`config.mk`:
```
export PLATFORM = asap7
export DESIGN_NAME = ram_block_mover
export DESIGN_NICKNAME = d
export VERILOG_FILES = /design/src/rtl/turtle_mem_pkg.sv /design/src/rtl/ram_block_mover.sv
export SDC_FILE = /design/constraint.sdc
export NUM_CORES = 1
export LEC_CHECK = 0
export ABC_CLOCK_PERIOD_IN_PS = 305
export BUFFER_PORTS_ARGS = -buffer_cell BUFx2_ASAP7_75t_R
export CORE_MARGIN = 2
export CORE_UTILIZATION = 58
export CORNER = BC
export CTS_CLUSTER_DIAMETER = 15
export CTS_CLUSTER_SIZE = 24
export DETAILED_ROUTE_END_ITERATION = 8
export HOLD_SLACK_MARGIN = 8.0
export MAX_ROUTING_LAYER = M5
export PLACE_DENSITY = 0.88
export SKIP_LAST_GASP = 1
export SYNTH_ARGS = -nofsm -noshare
export SYNTH_HDL_FRONTEND = slang
export SYNTH_SLANG_ARGS = --single-unit
```
`constraint.sdc`:
```
# times in ps, capacitances in fF
create_clock -name clk -period 305 [get_ports clk]
set_input_delay 45.75 -clock clk [delete_from_list [all_inputs] [get_ports clk]]
set_output_delay 45.75 -clock clk [all_outputs]
set_load 1 [all_outputs]
```
`src/rtl/turtle_mem_pkg.sv`:
```
// Shared definitions for the data RAM and the blocks that drive it.
// Holds RAM geometry, mover state encoding and mode constants.
package turtle_mem_pkg;

   localparam int RAM_ADDR_W = 10;
   localparam int RAM_DATA_W = 16;

   localparam logic MODE_FILL = 1'b0;
   localparam logic MODE_COPY = 1'b1;

   typedef enum logic [1:0] {
      IDLE = 2'd0,
      RD   = 2'd1,
      WR   = 2'd2,
      DONE = 2'd3
   } state_e;

endpackage

```
`src/rtl/ram_block_mover.sv`:
```
// Block fill / block copy initiator for the single-port data RAM.
// Owns the RAM port while busy; COPY alternates RD and WR cycles.
module ram_block_mover
   import turtle_mem_pkg::*;
#(
   parameter int ADDR_W = RAM_ADDR_W,
   parameter int DATA_W = RAM_DATA_W
) (
   input  logic              clk,
   input  logic              rst_n,
   input  logic              start,
   input  logic              mode,
   input  logic [ADDR_W-1:0] src_addr,
   input  logic [ADDR_W-1:0] dst_addr,
   input  logic [ADDR_W:0]   length,
   input  logic [DATA_W-1:0] fill_value,
   output logic              busy,
   output logic              done,
   output logic [ADDR_W-1:0] ram_addr,
   output logic [DATA_W-1:0] ram_din,
   output logic              ram_write,
   input  logic [DATA_W-1:0] ram_dout
);

   localparam logic [ADDR_W:0] LEN_ONE = (ADDR_W+1)'(1);

   state_e            r_state;
   logic              r_mode;
   logic [ADDR_W-1:0] r_src_ptr;
   logic [ADDR_W-1:0] r_dst_ptr;
   logic [ADDR_W:0]   r_remaining;
   logic [DATA_W-1:0] r_fill;
   logic              r_busy;
   logic              r_done;
   logic              r_write;
   logic [ADDR_W-1:0] r_addr;
   logic [DATA_W-1:0] r_din;

   logic              w_copy_wr;
   logic              w_last;
   logic [ADDR_W-1:0] w_src_nxt;
   logic [ADDR_W-1:0] w_dst_nxt;

   assign w_copy_wr = (r_state == WR) && (r_mode == MODE_COPY);
   assign w_last    = (r_remaining == LEN_ONE);
   assign w_src_nxt = r_src_ptr + 1'b1;
   assign w_dst_nxt = r_dst_ptr + 1'b1;

   // COPY writes forward the word read back in the preceding RD cycle
   assign ram_din   = w_copy_wr ? ram_dout : r_din;
   assign busy      = r_busy;
   assign done      = r_done;
   assign ram_write = r_write;
   assign ram_addr  = r_addr;

   always_ff @(posedge clk or negedge rst_n) begin
      if (!rst_n) begin
         r_state     <= IDLE;
         r_mode      <= MODE_FILL;
         r_src_ptr   <= '0;
         r_dst_ptr   <= '0;
         r_remaining <= '0;
         r_fill      <= '0;
         r_busy      <= 1'b0;
         r_done      <= 1'b0;
         r_write     <= 1'b0;
         r_addr      <= '0;
         r_din       <= '0;
      end else begin
         unique case (r_state)
            IDLE: begin
               r_done  <= 1'b0;
               r_write <= 1'b0;
               if (start) begin
                  r_mode      <= mode;
                  r_src_ptr   <= src_addr;
                  r_dst_ptr   <= dst_addr;
                  r_remaining <= length;
                  r_fill      <= fill_value;
                  if (length == '0) begin
                     r_state <= DONE;
                     r_done  <= 1'b1;
                  end else if (mode == MODE_COPY) begin
                     r_state <= RD;
                     r_busy  <= 1'b1;
                     r_addr  <= src_addr;
                  end else begin
                     r_state <= WR;
                     r_busy  <= 1'b1;
                     r_write <= 1'b1;
                     r_addr  <= dst_addr;
                     r_din   <= fill_value;
                  end
               end
            end
            RD: begin
               r_state <= WR;
               r_write <= 1'b1;
               r_addr  <= r_dst_ptr;
            end
            WR: begin
               r_src_ptr   <= w_src_nxt;
               r_dst_ptr   <= w_dst_nxt;
               r_remaining <= r_remaining - 1'b1;
               if (w_last) begin
                  r_state <= DONE;
                  r_busy  <= 1'b0;
                  r_done  <= 1'b1;
                  r_write <= 1'b0;
               end else if (r_mode == MODE_COPY) begin
                  r_state <= RD;
                  r_write <= 1'b0;
                  r_addr  <= w_src_nxt;
               end else begin
                  r_state <= WR;
                  r_write <= 1'b1;
                  r_addr  <= w_dst_nxt;
                  r_din   <= r_fill;
               end
            end
            DONE: begin
               r_state <= IDLE;
               r_done  <= 1'b0;
               r_busy  <= 1'b0;
               r_write <= 1'b0;
            end
            default: begin
               r_state <= IDLE;
               r_busy  <= 1'b0;
               r_done  <= 1'b0;
               r_write <= 1'b0;
            end
         endcase
      end
   end

endmodule

```
* After elaboration in Yosys (flattened, before gate mapping)
Index checks and enable logic that the tools add are counted.
Storage, ports and cells: flip-flop bits (word level) 79, output and inout port bits 29, word-level logic and storage cells 75
Cells by class: $add $sub $neg 3, equal/unequal tests 10, multiplexer cells 39, reductions and logical operators 12
Operators with widths (count):
- two-way mux 16 bit | 6
- two-way mux 10 bit | 7
- one-hot mux 10 bit (2 select lines) | 2
- one-hot mux 16 bit (2 select lines) | 1
- one-hot mux 10 bit (3 select lines) | 1
- one-hot mux 11 bit (2 select lines) | 1
- adder 10 x 1 -> 10 bit (second input constant) | 2
- inequality test 2 bit (second input constant) | 6
- equality test 11 x 1 -> 1 bit (second input constant) | 1
- logical NOT 11 bit | 1
- two-way mux 1 bit | 11
- two-way mux 11 bit | 1
- subtractor 11 x 1 -> 11 bit (second input constant) | 1
- two-way mux 2 bit | 5
- one-hot mux 2 bit (4 select lines) | 1
- AND reduction 4 bit | 2
- one-hot mux 1 bit (3 select lines) | 2
- AND reduction 2 bit | 3
- AND reduction 6 bit | 1
- nonzero test 3 bit | 2
- equality test 2 bit (second input constant) | 2
- one-hot mux 1 bit (4 select lines) | 1
- equality test 2 x 1 -> 1 bit (second input constant) | 1
- logical NOT 2 bit | 1
- 2 further kinds | 2

* Logic depth before layout (Yosys ltp)
Gate-level depths: netlist of run 1.
depth in word-level cells 4, gate-level depth with buffers 8, mapped depth without buffers 5

* Worst setup path before layout of run 1
No wires, ideal clock.
path kind register to output, start point reg r_mode, end point out ram_din[10], arrival time 185.4 ps, data required time 259.2 ps, path slack 73.9 ps, cell stages (with the launch flop) 8, cell sequence DFFASRHQNx1 -> BUFx2 -> INVx1 -> AND3x1 -> BUFx2 -> BUFx2 -> NOR2x1 -> AO21x1
On the way: cells in the longest elaborated chain, start to end 2
RTL lines:
- start: declaration | RTL line ram_block_mover.sv:28 | logic r_mode;
- start signal: assignment | RTL line ram_block_mover.sv:75 | r_mode <= mode;
- logical AND 1 bit | RTL line ram_block_mover.sv:44 | assign w_copy_wr = (r_state == WR) && (r_mode == MODE_COPY);
- two-way mux 16 bit | RTL line ram_block_mover.sv:50 | assign ram_din = w_copy_wr ? ram_dout : r_din;
- end: declaration | RTL line ram_block_mover.sv:20 | output logic [DATA_W-1:0] ram_din,
Every way passes these cells.

* Worst setup path after layout of run 1
start point reg r_state[1], end point out ram_din[7]
On the way: cells in the longest elaborated chain, start to end 3
RTL lines:
- start: declaration | RTL line ram_block_mover.sv:27 | state_e r_state;
- start signal: assignment | RTL line ram_block_mover.sv:58 | r_state <= IDLE;
- start signal: assignment | RTL line ram_block_mover.sv:81 | r_state <= DONE;
- start signal: assignment | RTL line ram_block_mover.sv:84 | r_state <= RD;
- equality test 2 bit | RTL line ram_block_mover.sv:44
- logical AND 1 bit | RTL line ram_block_mover.sv:44
- two-way mux 16 bit | RTL line ram_block_mover.sv:50
Every way passes these cells.

==> results.md, run 1 <==
* M3 usage at between 10% and 20%
* Pwr per Cell Area at between 30000 and 40000 nW/um^2
* WS Path Type: flip-flop to output pin
* Remaining DRCs at 0
* Vias at about 6.3k
* Main synth FF type: DFFASRHQNx1
* Gr ovfl total at 0
* Syn Area/Cell at 0.1354 sq um
* Global Route M4 Usage at around 2.8%
* Drt first pass iters at 4
* Gpl congestion at roughly 0.71
* Vias in the first global route at between 5k and 6k
* DR vias/cell at about 7.7
* Final setup viols at 0
* Reg clk slew, reported paths at between 20 and 25 ps
* Detailed-route wire length at ~1800 um
* Most frequent cells in the layout: BUFx2, DFFASRHQNx1, TIEHIx1, AO21x1, INVx1
* Largest area contributor in the netlist: DFFASRHQNx1
* TritonCTS Buffers at 9
* Worst Tran Pin Value at between 150 and 200 ps
* Largest net degree at the start of global routing at 80
* Clock Tree Buf Depth at 2
* Seq cells post-synth at between 70 and 80
* Share of layout cells above drive strength 1 at a little under a third
* Clk_skew at 3.079 ps
* Global-route wire length before repair at approximately 2900 um
* Die area at ~240 sq um
* Die W at 15.57 um
* Clock Sinks at 79
* Clock Latency Late Sink at between 40 and 50 ps
* Slew headroom at about half
* Hold Crit Class: input pin to flip-flop
* CTS root buffer: BUFx4
* FMAX at ~3500 MHz
* GRT Max-Usage Layer: M2
* Worst Setup End Kind: output pin
* Final ANT Viol Nets at 0
* Max FO, Critical Path at 31
* Total negative slack at 0 ps
* Hpwl dp at roughly 1400 um
* Syn Inst Count at between 500 and 600
* # port buffers at 95
* Power consumption at between 2 and 3 mW
* Row Count at 42
* CTS tree: done
* Core Footprint at between 100 and 150 sq um
* All-Layer GR Usage at between 10% and 20%
* Sequential area share after synthesis at a little under 40%
* Antenna diode instance count at 0
* Status: finished clean
* H-tree Lvls at 3
* Top cell type's share of synthesized area at between 30% and 40%
* Max Cap Viol at 0
* M2 usage at between 20% and 30%
* Asr flop ratio synth at 100.0%
* CP arrival at 240 ps
* Synth area leaders: DFFASRHQNx1, AO21x1, NAND2x1
* Final Slew Violations at 0
* Peak supply drop at between 8 and 9 mV
* Unrepaired setup endpoints after global routing: false
* Starting Density at between 50% and 60%
* Min cycle time layout at 285.8 ps
* DIE HEIGHT at around 16 um
* Yosys cell types at 38
* Mapped Area at slightly below 80 sq um
* I/O Pins at 96
* Synth-to-layout area growth at 16.26%
* Final period utilization at a little over nine tenths
* Critical Path RT at 259 ps
* Fillers at roughly 640
* CP Launch Type: flip-flop
* Crit path from: r_state[1]
* Cell leakage power at 43.77 nW
* Commonest non-fill, non-tap cell in the layout: BUFx2
* Initial DRC count at 221
* Final hold vios at 0
* Reg2reg start: r_src_ptr[0]
* Yosys warnings at 1
* Min-Delay Startpoint: fill_value[5]
* Final net count at around 800
* Wire per inst at between 2 and 2.5 um
==> power breakdown <==
group	switching (mW)	internal [mW]	leakage [nW]
sequential	0.238	0.700	9.44
clock	0.150	0.0879	1.14
combinational	0.855	0.833	33.2
total	1.24	1.62	43.8
==> logic make-up after synthesis <==
family | Yosys count | share of synthesized area (%)
XOR/XNOR | 11 | 2.293
buffers and inverters | 96 | 7.292
AO/OA/AOI/OAI | 216 | 31.70
AND/OR/NAND/NOR | 170 | 20.05
other | 1 | 0.05638
flip-flops | 79 | 38.60
==> worst max-delay path, stage by stage (launching register included) <==
cell,delay (ps)
DFFASRHQNx1,48
INVx2,26
AND3x1,27
BUFx3,39
NOR2x1,13
AO21x1,17
BUFx2,14
==> path summary, 6_finish.rpt <==
| kind | depth (start not counted) | slack, ps | endpoint |
|---|---|---|---|
| hold / removal | 2 | 11 | r_fill[5] |
| setup reg to reg | 5 | 58 | ram_addr[9] |
| setup / recovery | 6 | 19 | ram_din[7] |
| max in group asynchronous | 3 | 233 | r_remaining[6] |
| hold reg to reg | 1 | 39 | ram_addr[8] |
| min in group asynchronous | 3 | 14 | r_fill[7] |
==> state kept, by name, summed over array words and instances, names as in the netlist <==
name	cells
r_remaining	11
r_src_ptr	10
done	1
r_state	2
r_din	16
busy	1
r_mode	1
ram_write	1
ram_addr	10
r_fill	16
r_dst_ptr	10
==> synth_stat cells (5+ instances only) <==
cell type     n
AO22x1        9
OA21x2       30
AND3x1       11
OR2x2         6
AO32x1       10
OR3x1        25
AO221x1       5
AOI21x1      27
OAI21x1      11
OAI22x1       7
NOR2x1       41
INVx1        50
BUFx2        42
AOI22x1      12
DFFASRHQNx1  79
OR4x1         6
OA211x2      28
NAND2x1      48
AND2x2       17
XNOR2x2       7
AO21x1       64
OR5x1         7
==> per-layer routing <==
layer | vias to the layer above | wire, um
M7 | - | 0
M5 | 0 | 85
M6 | 0 | 0
M2 | 3368 | 607
M4 | 72 | 271
M1 | 2264 | -
M3 | 566 | 873
==> through the flow <==
| step | hold slack (ps) | worst slack (ps) | area (sq um) | std cells | util (%) |
|---|---|---|---|---|---|
| finish | 10.60 | 19.19 | 90.19 | 819 | 69.15 |
| global route | 8.362 | 10.18 | 90.19 | 819 | 69.15 |
| CTS | 8.728 | 3.839 | 89.65 | 812 | 68.73 |
| detailed placement | 38.73 | 54.28 | 88.12 | 796 | 67.56 |
| global placement | 38.47 | 56.98 | 88.12 | 796 | 67.56 |
| floorplan | 28.85 | 73.90 | 80.99 | 651 | - |
==> final cells by class <==
class	count	area (sq um)	area share [%]
Multi-Input combinational cell	397	41.93	46.49
Sequential cell	79	29.95	33.20
Timing Repair Buffer	114	8.675	9.618
Tie cell	79	3.455	3.831
Tap cell	84	2.449	2.716
Inverter	50	2.202	2.441
Clock buffer	10	0.9914	1.099
Clock inverter	6	0.5395	0.5981
==> repair_timing <==
action                                 CTS  global route
endpoints found under the hold margin    0             6
setup endpoints to repair                0            16
hold buffers                             0             6
gates resized for setup                  0             1
setup buffers                            0             1
Note: power is estimated with default switching activity, not from simulation.
==> inputs of run 2 (changes only) <==
--- a/config.mk
+++ b/config.mk
@@ -5,13 +5,14 @@
 export SDC_FILE = /design/constraint.sdc
 export NUM_CORES = 1
 export LEC_CHECK = 0
+export ABC_AREA = 1
 export ABC_CLOCK_PERIOD_IN_PS = 305
 export BUFFER_PORTS_ARGS = -buffer_cell BUFx2_ASAP7_75t_R
 export CORE_MARGIN = 2
-export CORE_UTILIZATION = 58
+export CORE_UTILIZATION = 59
 export CORNER = BC
 export CTS_CLUSTER_DIAMETER = 15
-export CTS_CLUSTER_SIZE = 24
+export CTS_CLUSTER_SIZE = 16
 export DETAILED_ROUTE_END_ITERATION = 8
 export HOLD_SLACK_MARGIN = 8.0
 export MAX_ROUTING_LAYER = M5
==> results.md, run 2 <==
* Vias in the first global route at between 5k and 6k
* Slew headroom at approximately 54%
* Vias at just over 6k
* Reg2reg path depth at 8
* Syn Area/Cell at approximately 0.14 sq um
* FMAX at approximately 3400 MHz
* Initial DRC count at approximately 180
* Pwr per Cell Area at between 30000 and 40000 nW/um^2
* Synth-to-layout area growth at 17.45%
* TritonCTS Buffers at 9
* CTS root buffer: BUFx4
* H-tree Lvls at 3
* Mapped Area at 83.79 sq um
* FF-to-FF setup slack at approximately 36 ps
* Critical path, cell by cell: BUFx3, NOR2x2, BUFx6f, AND3x1, AO21x1, BUFx2
* Placed Area at around 95 sq um
* Critical Path RT at approximately 260 ps
* Max FO, Critical Path at 18
* Final Slew Violations at 0
* Reg2reg start: r_state[0]
* Largest net degree at the start of global routing at 80
* Worst Setup End Kind: output pin
* DIE HEIGHT at roughly 16 um
* Final period utilization at between 90% and 100%
* Remaining DRCs at 0
* Top cell type's share of synthesized area at a little over a third
* DR vias/cell at between 6 and 7
* Yosys warnings at 1
* CP Launch Type: flip-flop
* CTS tree: done
* Final ANT Viol Nets at 0
* Top post-synthesis cells by count: NOR2x1, DFFASRHQNx1, AO21x1
* Final Instance Area at just under 100 sq um
* Row Count at 43
* Status: finished clean
* Drt first pass iters at 4
* Share of layout cells above drive strength 1 at around 28%
* Top Family by Delay on Critical Path: buffers and inverters
* Commonest non-fill, non-tap cell in the layout: BUFx2
* WS Path Type: flip-flop to output pin
* Sequential area share after synthesis at roughly 36%
* Die area at between 200 and 300 sq um
* Min cycle time layout at approximately 290 ps
* Asr flop ratio synth at 100.0%
* All-Layer GR Usage at 11.47%
* Cell leakage power at ~47 nW
* Seq cells post-synth at 79
* Synth area leaders: DFFASRHQNx1, NOR2x1, AO21x1
* Final hold vios at 0
* Finished Layout Cells at 893
* Crit-path max cell delay at ~57 ps
* Global-route wire length before repair at approximately 2900 um
* Gr ovfl total at 0
* Reg clk slew, reported paths at ~20 ps
* Largest area contributor in the netlist: DFFASRHQNx1
* Unrepaired setup endpoints after global routing: false
* Main synth FF type: DFFASRHQNx1
* Yosys cell types at 40
* Antenna diode instance count at 0
* Syn Inst Count at 620
* Core Footprint at 137.3 sq um
* I/O Pins at 96
* Clock Sinks at slightly below 80
* Final net count at 869
* Hold Crit Class: input pin to asynchronous set/reset pin
* Clock Tree Buf Depth at 2
* CP arrival at 245 ps
* Clk_skew at approximately 3.6 ps
* Final setup viols at 0
* Worst hold slack at between 6 and 7 ps
* R2R Path End: r_din[12]
* Crit-path slowest cell: DFFASRHQNx1
* Max Cap Viol at 0
* Peak supply drop at 9.460 mV
* Starting Density at about three fifths
* Gpl congestion at 0.6130
* Die W at ~16 um
* WP buf/inv at 3
* Total negative slack at 0 ps
* Most frequent cells in the layout: BUFx2, NOR2x1, DFFASRHQNx1, TIEHIx1, AO21x1
* Worst Tran Pin Value at between 100 and 150 ps
* Wire per inst at between 2 and 2.5 um
* Clock Latency Late Sink at a little under 50 ps
* DP Cell Count at ~860
* Regs by FF count: r_din: 16 flops, r_fill: 16 flops, r_remaining: 11 flops
* Detailed-route wire length at around 1800 um
* # port buffers at 95
* Hpwl dp at between 1000 and 1500 um
* Count leader, synth: NOR2x1
## run 2: changes by cell type after synthesis, moves of 11 or more
cell and change:
OA211x2 -28, OR3x1 -25, AND3x1 +19, NOR2x1 +43, OA21x2 -15, NAND2x2 +11, INVx1 +22, BUFx2 -21
OAI21x1 +36
## run 2: layer usage
layer,GRT usage (%),wire length [um],vias to the layer above,share of wire [%]
M1,-,-,2327,-
M2,18.48,611,3395,33
M3,17.77,888,423,48
M4,3.321,239,63,13
M5,3.480,93,0,5.1
M6,-,0,0,0
M7,-,0,-,0
## run 2: worst max-delay path by stage
| stage | startpoint | endpoint | slack [ps] | cells after the start |
|---|---|---|---|---|
| global placement | r_state[0] | ram_din[6] | 43 | 4 |
| floorplan | r_remaining[4] | r_din[11] | 93 | 8 |
| detailed placement | r_state[0] | ram_din[10] | 35 | 4 |
| CTS | r_state[0] | ram_din[10] | 6 | 4 |
| finish | r_state[1] | ram_din[12] | 15 | 6 |
| global route | r_state[1] | ram_din[14] | 7 | 6 |
## run 2: area by class of cell
| cell class | instances | area (sq um) |
|---|---|---|
| Fill cell | 669 | 38.88 |
| Tie cell | 79 | 3.455 |
| Sequential cell | 79 | 29.95 |
| Timing Repair Buffer | 127 | 9.827 |
| Clock buffer | 10 | 1.152 |
| Tap cell | 86 | 2.508 |
| Inverter | 79 | 3.674 |
| Clock inverter | 6 | 0.7290 |
| Multi-Input combinational cell | 427 | 47.12 |
## run 2: what timing repair did
item,in CTS,in global routing
setup endpoints to repair,16,16
hold buffers,3,14
resized for setup,1,1
hold endpoints to repair,3,14
setup buffers,0,2
## run 2: power breakdown
| part | internal, mW | switching (mW) | total, mW |
|---|---|---|---|
| Combinational | 0.792 | 1.12 | 1.91 |
| Sequential | 0.687 | 0.170 | 0.857 |
| Clock | 0.106 | 0.154 | 0.259 |
| Total | 1.58 | 1.44 | 3.03 |
## run 2: kinds of logic (layout without fill, tap and decap cells)
group,Yosys count,count (layout),synth area share (%)
buffers and inverters,113,222,8.039
flip-flops,79,79,35.74
XOR/XNOR,12,12,2.297
AND/OR/NAND/NOR,220,220,28.22
other,1,79,0.05220
AO/OA/AOI/OAI,195,195,25.65
## run 2: through the flow
stage	utilization [%]	worst slack [ps]	total power [mW]
after floorplan	-	92.86	2.507
after global placement	69.26	43.02	2.722
after detailed placement	69.26	35.44	2.755
after CTS	70.80	5.915	3.011
after global routing	71.68	7.032	3.136
final	71.68	14.72	3.029
